## config.mk

```make
export PLATFORM = ihp-sg13g2
export DESIGN_NAME = neopixel_rx
export DESIGN_NICKNAME = d
export VERILOG_FILES = /design/src/rtl/neopixel_rx_pkg.sv /design/src/rtl/neopixel_rx_sync.sv /design/src/rtl/neopixel_rx.sv
export SDC_FILE = /design/constraint.sdc
export NUM_CORES = 1
export LEC_CHECK = 0
export BUFFER_PORTS_ARGS = -buffer_cell sg13g2_buf_2
export CAP_MARGIN = 40
export CELL_PAD_IN_SITES_DETAIL_PLACEMENT = 0
export CELL_PAD_IN_SITES_GLOBAL_PLACEMENT = 1
export CORE_MARGIN = 22
export CORE_UTILIZATION = 38
export DETAILED_ROUTE_END_ITERATION = 10
export GPL_ROUTABILITY_DRIVEN = 0
export PLACE_DENSITY = 0.64
export SYNTH_ARGS = -nofsm -noshare
export SYNTH_HDL_FRONTEND = slang
export SYNTH_SLANG_ARGS = --single-unit
export TNS_END_PERCENT = 20
```

## constraint.sdc

```tcl
create_clock -name i_clk -period 3.5 [get_ports i_clk]
set_input_delay 0.175 -clock i_clk [delete_from_list [all_inputs] [get_ports i_clk]]
set_output_delay 0.175 -clock i_clk [all_outputs]
set_load 0.01 [all_outputs]
```

## src/rtl/neopixel_rx_pkg.sv

```systemverilog
// +------------------------------------------------------------------+
// | Module   : neopixel_rx_pkg                                       |
// | Purpose  : Shared WS2812 timing constants and receiver state     |
// |            encoding for the NeoPixel transmitter/receiver pair.  |
// | Revision : 1.0 - initial release                                 |
// +------------------------------------------------------------------+
`default_nettype none

package neopixel_rx_pkg;

   // Nominal WS2812 bit timing at 27 MHz, in clock cycles
   localparam int c_t0h              = 8;
   localparam int c_t0l              = 26;
   localparam int c_t1h              = 16;
   localparam int c_t1l              = 18;
   localparam int c_treset           = 1350;
   localparam int c_bits_per_pixel   = 24;

   // Receiver states
   typedef enum logic [1:0] {
      S_SYNC = 2'd0,   // waiting for a reset gap before trusting the line
      S_IDLE = 2'd1,   // between frames, line low
      S_HIGH = 2'd2,   // measuring a HIGH pulse
      S_LOW  = 2'd3    // measuring the LOW gap after a bit
   } rx_state_t;

endpackage

`default_nettype wire

```

## src/rtl/neopixel_rx_sync.sv

```systemverilog
// +------------------------------------------------------------------+
// | Module   : neopixel_rx_sync                                      |
// | Purpose  : Two-flop synchronizer for the serial line with        |
// |            single-cycle rise/fall pulses.                        |
// | Revision : 1.0 - initial release                                 |
// +------------------------------------------------------------------+
`default_nettype none

module neopixel_rx_sync (
   input  logic i_clk,
   input  logic i_reset,
   input  logic i_din,
   output logic o_level,
   output logic o_rise,
   output logic o_fall
);

   logic r_meta;
   logic r_sync;
   logic r_prev;

   // Two synchronizer stages plus one history stage for edge detection
   always_ff @(posedge i_clk) begin
      if (i_reset) begin
         r_meta <= 1'b0;
         r_sync <= 1'b0;
         r_prev <= 1'b0;
      end else begin
         r_meta <= i_din;
         r_sync <= r_meta;
         r_prev <= r_sync;
      end
   end

   assign o_level = r_sync;
   assign o_rise  = r_sync & ~r_prev;
   assign o_fall  = ~r_sync & r_prev;

endmodule

`default_nettype wire

```

## src/rtl/neopixel_rx.sv

```systemverilog
// +------------------------------------------------------------------+
// | Module   : neopixel_rx                                           |
// | Purpose  : WS2812 one-wire receiver. Classifies HIGH pulse       |
// |            widths into bits, assembles 24-bit MSB-first pixels   |
// |            and writes them to pixel RAM; flags protocol errors.  |
// | Revision : 1.0 - initial release                                 |
// +------------------------------------------------------------------+
`default_nettype none

module neopixel_rx
   import neopixel_rx_pkg::*;
#(
   parameter int NUM_PIXELS    = 8,
   parameter int BIT_THRESH    = 12,
   parameter int MIN_HIGH      = 3,
   parameter int MAX_HIGH      = 32,
   parameter int TRESET_CYCLES = c_treset
) (
   input  logic        i_clk,
   input  logic        i_reset,
   input  logic        i_din,
   output logic [7:0]  o_mem_addr,
   output logic [23:0] o_mem_data,
   output logic        o_mem_we,
   output logic        o_frame_done,
   output logic [7:0]  o_pixel_count,
   output logic        o_err
);

   // The counter is cleared in the first cycle of a new level, so a run of
   // N cycles shows N-1 in the cycle the closing edge is seen and N-2 in the
   // N-th cycle of the run itself. Thresholds are pre-shifted accordingly.
   localparam logic [15:0] c_thresh_cnt = 16'(BIT_THRESH - 1);
   localparam logic [15:0] c_min_cnt    = 16'(MIN_HIGH - 1);
   localparam logic [15:0] c_max_cnt    = 16'(MAX_HIGH - 1);
   localparam logic [15:0] c_low_term   = 16'(TRESET_CYCLES - 2);
   localparam logic [4:0]  c_last_bit   = 5'(c_bits_per_pixel - 1);
   localparam logic [8:0]  c_num_px     = 9'(NUM_PIXELS);

   logic        w_level;
   logic        w_rise;
   logic        w_fall;

   rx_state_t   r_state;
   rx_state_t   w_state_nxt;
   logic        w_shift_en;
   logic        w_bit;
   logic        w_err_fsm;
   logic        w_frame_end;
   logic        w_clear_idx;

   logic [15:0] r_cnt;
   logic [22:0] r_shift;
   logic [4:0]  r_bit_idx;
   logic [23:0] r_word;
   logic        r_pix_done;
   logic [7:0]  r_pix_idx;

   neopixel_rx_sync u_sync (
      .i_clk   (i_clk),
      .i_reset (i_reset),
      .i_din   (i_din),
      .o_level (w_level),
      .o_rise  (w_rise),
      .o_fall  (w_fall)
   );

   // State register
   always_ff @(posedge i_clk) begin
      if (i_reset) begin
         r_state <= S_SYNC;
      end else begin
         r_state <= w_state_nxt;
      end
   end

   // Next-state logic and per-cycle decode strobes
   always_comb begin
      w_state_nxt = r_state;
      w_shift_en  = 1'b0;
      w_bit       = 1'b0;
      w_err_fsm   = 1'b0;
      w_frame_end = 1'b0;
      w_clear_idx = 1'b0;
      case (r_state)
         S_SYNC: begin
            w_clear_idx = 1'b1;
            if (!w_level && (r_cnt >= c_low_term)) begin
               w_state_nxt = S_IDLE;
            end
         end
         S_IDLE: begin
            w_clear_idx = 1'b1;
            if (w_rise) begin
               w_state_nxt = S_HIGH;
            end
         end
         S_HIGH: begin
            if (w_fall) begin
               if ((r_cnt < c_min_cnt) || (r_cnt > c_max_cnt)) begin
                  w_err_fsm   = 1'b1;
                  w_state_nxt = S_SYNC;
               end else begin
                  w_shift_en  = 1'b1;
                  w_bit       = (r_cnt >= c_thresh_cnt);
                  w_state_nxt = S_LOW;
               end
            end else if (r_cnt >= c_max_cnt) begin
               // Line has been high for MAX_HIGH+1 cycles: stuck high
               w_err_fsm   = 1'b1;
               w_state_nxt = S_SYNC;
            end
         end
         S_LOW: begin
            if (w_rise) begin
               w_state_nxt = S_HIGH;
            end else if (r_cnt >= c_low_term) begin
               w_frame_end = 1'b1;
               w_state_nxt = S_IDLE;
            end
         end
         default: begin
            w_state_nxt = S_SYNC;
         end
      endcase
   end

   // Width counter, bit assembly, pixel write stage and status pulses
   always_ff @(posedge i_clk) begin
      if (i_reset) begin
         r_cnt         <= '0;
         r_shift       <= '0;
         r_bit_idx     <= '0;
         r_word        <= '0;
         r_pix_done    <= 1'b0;
         r_pix_idx     <= '0;
         o_mem_addr    <= '0;
         o_mem_data    <= '0;
         o_mem_we      <= 1'b0;
         o_frame_done  <= 1'b0;
         o_pixel_count <= '0;
         o_err         <= 1'b0;
      end else begin
         o_mem_we     <= 1'b0;
         o_frame_done <= 1'b0;
         o_err        <= w_err_fsm;
         r_pix_done   <= 1'b0;

         if (w_rise || w_fall) begin
            r_cnt <= '0;
         end else if (r_cnt != 16'hFFFF) begin
            r_cnt <= r_cnt + 16'd1;
         end

         if (w_shift_en) begin
            if (r_bit_idx == c_last_bit) begin
               r_word     <= {r_shift, w_bit};
               r_pix_done <= 1'b1;
               r_shift    <= '0;
               r_bit_idx  <= '0;
            end else begin
               r_shift    <= {r_shift[21:0], w_bit};
               r_bit_idx  <= r_bit_idx + 5'd1;
            end
         end

         // Pixels beyond RAM depth are counted but dropped with an error
         if (r_pix_done) begin
            if ({1'b0, r_pix_idx} < c_num_px) begin
               o_mem_we   <= 1'b1;
               o_mem_addr <= r_pix_idx;
               o_mem_data <= r_word;
            end else begin
               o_err <= 1'b1;
            end
            if (r_pix_idx != 8'hFF) begin
               r_pix_idx <= r_pix_idx + 8'd1;
            end
         end

         // A partial pixel at frame end is discarded and flagged
         if (w_frame_end) begin
            o_frame_done  <= 1'b1;
            o_pixel_count <= r_pix_idx;
            if (r_bit_idx != 5'd0) begin
               o_err <= 1'b1;
            end
         end

         if (w_clear_idx) begin
            r_pix_idx <= '0;
            r_bit_idx <= '0;
            r_shift   <= '0;
         end
      end
   end

endmodule

`default_nettype wire

```

# Word level (Yosys, flattened, before mapping)

Cells that the tools add are included.

Magnitude comparators: 6
Multipliers: 0
Div/mod/pow operators: 0
Shift operators: 0
Reduce and logical (&&, ||, !) cells: 15
Bitwise operators: 6
Muxes and demuxes: 31
Add/sub/neg operators: 3
Equality and inequality tests: 10

Operators with widths:

| operator                | number |
|---|---|
| $mux W23                | 1 |
| $mux W1                 | 21 |
| $add A16 B1 Y16 const B | 1 |
| $ge A16 B11 Y1 const B  | 1 |
| $ge A16 B4 Y1 const B   | 1 |
| $ge A16 B5 Y1 const B   | 1 |
| $gt A16 B5 Y1 const B   | 1 |
| $lt A16 B2 Y1 const B   | 1 |
| $ne A16 B16 Y1 const B  | 1 |
| $mux W2                 | 7 |
| $reduce_or A2 Y1        | 5 |
| $add A8 B1 Y8 const B   | 1 |
| $lt A8 B4 Y1 const B    | 1 |
| $ne A8 B8 Y1 const B    | 1 |
| $pmux W2 S4             | 1 |
| $ne A3 B3 Y1 const B    | 2 |
| $reduce_and A2 Y1       | 3 |
| $add A5 B1 Y5 const B   | 1 |
| $eq A5 B5 Y1 const B    | 1 |
| $mux W5                 | 1 |
| $reduce_bool A5 Y1      | 1 |
| $eq A2 B2 Y1 const B    | 2 |
| $ne A2 B2 Y1 const B    | 2 |
| $not A1 Y1              | 4 |
| other kinds (7)         | 9 |

Bits in latches: 0
Memory bits (writable): 0
Memories: 0
Output and inout bits: 43
ROM bits: 0
Register bits after elaboration: 125
Input bits: 3

# Depth between registers and ports, before layout

Depth after elaboration: 9
Mapped depth: 9
Gate-level depth less buffers: 5

# Modules after synthesis

A second synthesis with hierarchy kept.

Cells, all modules: 564
Area total of the unflattened synthesis: 10,567.0 sq um

Modules (own cells, without submodules):

| module           | sequential area each (sq um) | area an instance (sq um) | times used | cells each |
|---|---|---|---|---|
| neopixel_rx      | 5,976.6                      | 10,356.6                 | 1          | 555 |
| neopixel_rx_sync | 147.0                        | 210.5                    | 1          | 9 |

# Worst setup path after synthesis

No wires, ideal clock.

Path kind: reg2reg
From: reg r_cnt[9]
To: reg r_bit_idx[3]
Setup time: 0.126 ns
Required time: 3.374 ns
Setup slack: 2.203 ns
Clock period less this slack: 1.297 ns
Stages on the path, launching flop included: 9
Arrival time: 1.171 ns
Cells stage by stage: dfrbpq_1 > buf_16 > nor4_2 > nand3_1 > or3_2 > buf_1 > buf_4 > or4_1 > a21oi_1

Word-level cells in the longest chain between the ends: 5

RTL lines:

| element                                               | RTL line           | source |
|---|---|---|
| start: declaration                                    | neopixel_rx.sv:52  | `logic [15:0] r_cnt;` |
| start signal: assignment                              | neopixel_rx.sv:152 | `r_cnt <= r_cnt + 16'd1;` |
| $lt A16 B2 Y1 / $gt A16 B5 Y1 (equally long branches) | neopixel_rx.sv:100 | `if ((r_cnt < c_min_cnt) \|\| (r_cnt > c_max_cnt)) begin` |
| $logic_or A1 B1 Y1 (*)                                | neopixel_rx.sv:100 |  |
| $mux W1 (*)                                           | neopixel_rx.sv:100 |  |
| $mux W1 (*)                                           | neopixel_rx.sv:99  | `if (w_fall) begin` |
| $mux W1 (*)                                           | neopixel_rx.sv:85  | `case (r_state)` |
| end signal: assignment                                | neopixel_rx.sv:163 | `r_bit_idx <= r_bit_idx + 5'd1;` |
| end: declaration                                      | neopixel_rx.sv:54  | `logic [4:0] r_bit_idx;` |

Every way passes the cells marked *; elsewhere a longest branch is shown, timed or not.
A chain may end at the register's enable or synchronous reset.

# Worst setup path after layout

From: reg r_cnt[6]
To: reg r_word[15]

Word-level cells in the longest chain between the ends: 6

RTL lines:

| element                                               | RTL line           | source |
|---|---|---|
| $lt A16 B2 Y1 / $gt A16 B5 Y1 (equally long branches) | neopixel_rx.sv:100 |  |
| $logic_or A1 B1 Y1 (*)                                | neopixel_rx.sv:100 |  |
| $mux W1 (*)                                           | neopixel_rx.sv:100 |  |
| $mux W1 (*)                                           | neopixel_rx.sv:99  |  |
| $mux W1 (*)                                           | neopixel_rx.sv:85  |  |
| $reduce_and A2 Y1 (no source line) (*)                | -                  |  |
| end signal: assignment                                | neopixel_rx.sv:157 | `r_word <= {r_shift, w_bit};` |
| end: declaration                                      | neopixel_rx.sv:55  | `logic [23:0] r_word;` |

Marked as above.

==> results.yml <==
run_status:
  status: "complete, but fails checks"
  violations: "fanout limit"
worst_setup_path:
  max_stage_delay_ns: 0.30
  cp_data_arrival_time_ns: 1.98
  critPathCaptureType: "flip-flop"
  worstSetupPathType: "flip-flop to flip-flop"
  slowest_stage: "nor4_2"
  cp_cell_sequence: "nor4_2, nand3_1, nor4_2, buf_1, buf_1, nand2_2, a21oi_2"
  cp-start-kind: "flip-flop"
  reg2reg_slack_ns: 1.75
  critPathBufInv: 2
  crit_fanout: 8
  cpLargestDelayFamily: "simple AND/OR/NAND/NOR gates"
  critPathRequiredTime_ns: 3.74
route:
  drt-total-wl_um: 17130
  via_count: 4374
  ant_nets: 0
  avgRoutedWirePerCell_um: 21.00
  routed_via_density: 5.360
  drt_drc_violations_left: 0
  first_iter_violations: 172
  dr.pass1.iters: 4
timing:
  finalMaxSlewViolations: 0
  hold_viol: 0
  fin_crit_ns: 1.749
  timing.slew.headroom: 0.8565
  setup_viol: 0
  drv_fanout: 1
  fmax_ghz: 0.5719
  worst_slack_ns: 1.751
  worst_slew_pin_slew_ns: 0.3597
  clock-skew-final_ns: 0.004287
  finalCritPeriodShare: 0.4996
  finalSetupTns_ns: 0
  rsz0062_at_grt: "no"
synthesis:
  synth.cell_area_mm2: 0.01059
  synthFlopType: "dfrbpq_1"
  ys_ff_latch: 125
  yosysWarnings: 1
  synth_cell_types: 35
  synth.area.top_cells: "dfrbpq_1 58%, nand2_1 8.0%, a21oi_1 6.3%, nand3_1 2.9%, a21oi_2 2.7%"
  yosys.area.top_type_share: 0.5784
  synth_most_common_cell: "dfrbpq_1"
  yosysTopAreaCell: "dfrbpq_1"
  ys_seq_area_frac: 0.5784
  syn_avg_cell_area_um2: 17.65
  synthTopCellsByCount: "125 x dfrbpq_1, 117 x nand2_1, 73 x a21oi_1"
  syn_inst: 600
global_route:
  use_metal3: 0.08641
  antenna_found_initial: 0
  busiest_layer: "Metal2"
  grt_pass1_wl_um: 28320
  grt_use_metal4: 0
  grtUsageTotal: 0.05378
  grt_max_degree: 17
  metal2_usage: 0.1338
  overflow: 0
  grt_pass1_vias: 4593
pwr:
  p_per_area_mw_per_mm2: 299.6
  p_int_mw: 3.352
  peakVddDrop_mv: 5.317
  combinationalPowerShare: 0.031
  power.static_leakage_nw: 928.1
  p_sw_mw: 0.6214
  seq_power_share: 0.495
  clkPwrFrac: 0.473
  p_total_mw: 3.975
  switching_share: 0.1563
die:
  initial_core_util: 0.3911
  die_y_um: 210.9
  fp.dieW_um: 210.9
  rows: 43
  fp.coreArea_mm2: 0.02707
  tap_cells: 0
  io_pins: 46
  die-area_mm2: 0.04449
place:
  port_buffers: 45
  post-place-ws_ns: 1.731
  place_inst: 763
  hpwl_um: 12800
cells_and_area:
  fin_cells: 816
  multi_input_area_mm2: 0.003885
  drive_gt1_frac: 0.1728
  area_growth_pct: 25.30
  n_antenna_cell: 0
  fill_cells: 1590
  regArea_mm2: 0.006124
  nets: 818
clock_network:
  cts_buffers: 49
  cts_sinks: 125
  cts_hold_buf: 1
  clock_latency_ns: 0.36
  cts_tree: "done"
  root_buffer: "buf_8"
  postCtsResizedCells: 0
  path_clk_slew_ns: 0.02
  htree_levels: 5
  cts_setup_buffers: 0
  cts_buffer_depth: 3
worst_hold_path:
  min_path_type: "input pin to flip-flop"
flow_run:
  max_cap_viol_count: 0
power by group through the flow:
stage	Combinational, mW	Sequential (mW)	Clock (mW)
after global routing	0.143	1.97	1.99
after floorplan	0.105	1.98	0
final	0.124	1.97	1.88
after CTS	0.124	1.97	1.91
after detailed placement	0.122	1.98	0
after global placement	0.123	1.98	0
registers in the layout (all words and copies together), names as in the netlist, 2 cells and up:
register       count
o_pixel_count      8
r_cnt             16
o_mem_data        24
r_word            24
r_bit_idx          5
o_mem_addr         8
r_pix_idx          8
r_shift           23
r_state            2
final timing paths:
kind / cells after the start / endpoint / startpoint
hold reg to reg: 1 / u_sync.o_level / u_sync.r_meta
hold / removal: 3 / o_pixel_count[3] / i_reset
setup / recovery: 7 / r_word[15] / r_cnt[6]
setup reg to reg: 7 / r_word[15] / r_cnt[6]
layout by cell type, fill, tap and decap left out, types with 7 or more instances in the layout:
cell and n:
a21oi_1 73, tiehi 125, buf_8 33, nand2_2 21, nand3_1 34, a21oi_2 20, nor4_1 10, and2_1 17
dfrbpq_1 125, nor2_1 27, buf_16 16, nand2_1 117, buf_1 43, o21ai_1 10, xnor2_1 12, nor3_1 17
buf_2 45, mux2_1 7, inv_1 20
metal layers:
metal	share of wire	wire length, µm	vias to the layer above
Metal4	0.010	179	0
Metal3	0.44	7584	43
Metal2	0.55	9368	1909
Metal5	0	0	-
Metal1	-	-	2422
per-stage QoR:
stage	utilization	instance area (µm²)	hold slack, ns
4_1_cts	0.4900	13270	0.1082
5_1_grt	0.4900	13270	0.1195
3_3_place_gp	0.4332	11730	0.2500
6_report	0.4900	13270	0.09880
2_1_floorplan	-	11490	0.2464
3_5_place_dp	0.4332	11730	0.2512
tightest hold or removal path, stage by stage:
cell    delay, ns
buf_2        0.08
inv_1        0.08
and2_1       0.08
final cells by class:
type                            count  area share
Timing Repair Buffer               89     0.05553
Clock inverter                      3    0.001231
Inverter                           17    0.006976
Clock buffer                       49      0.1134
Tie cell                          125     0.06839
Sequential cell                   125      0.4616
Multi-Input combinational cell    408      0.2928
kinds of logic after synthesis:
family / after synthesis / synth area share
mux: 7 / 0.01200
compound gates: 109 / 0.1063
simple gates: 279 / 0.2308
buf+inv: 66 / 0.05398
other cells: 1 / 0.0006855
xor+xnor: 13 / 0.01782
flops: 125 / 0.5784
No activity file was read; power rests on OpenSTA's default activity.
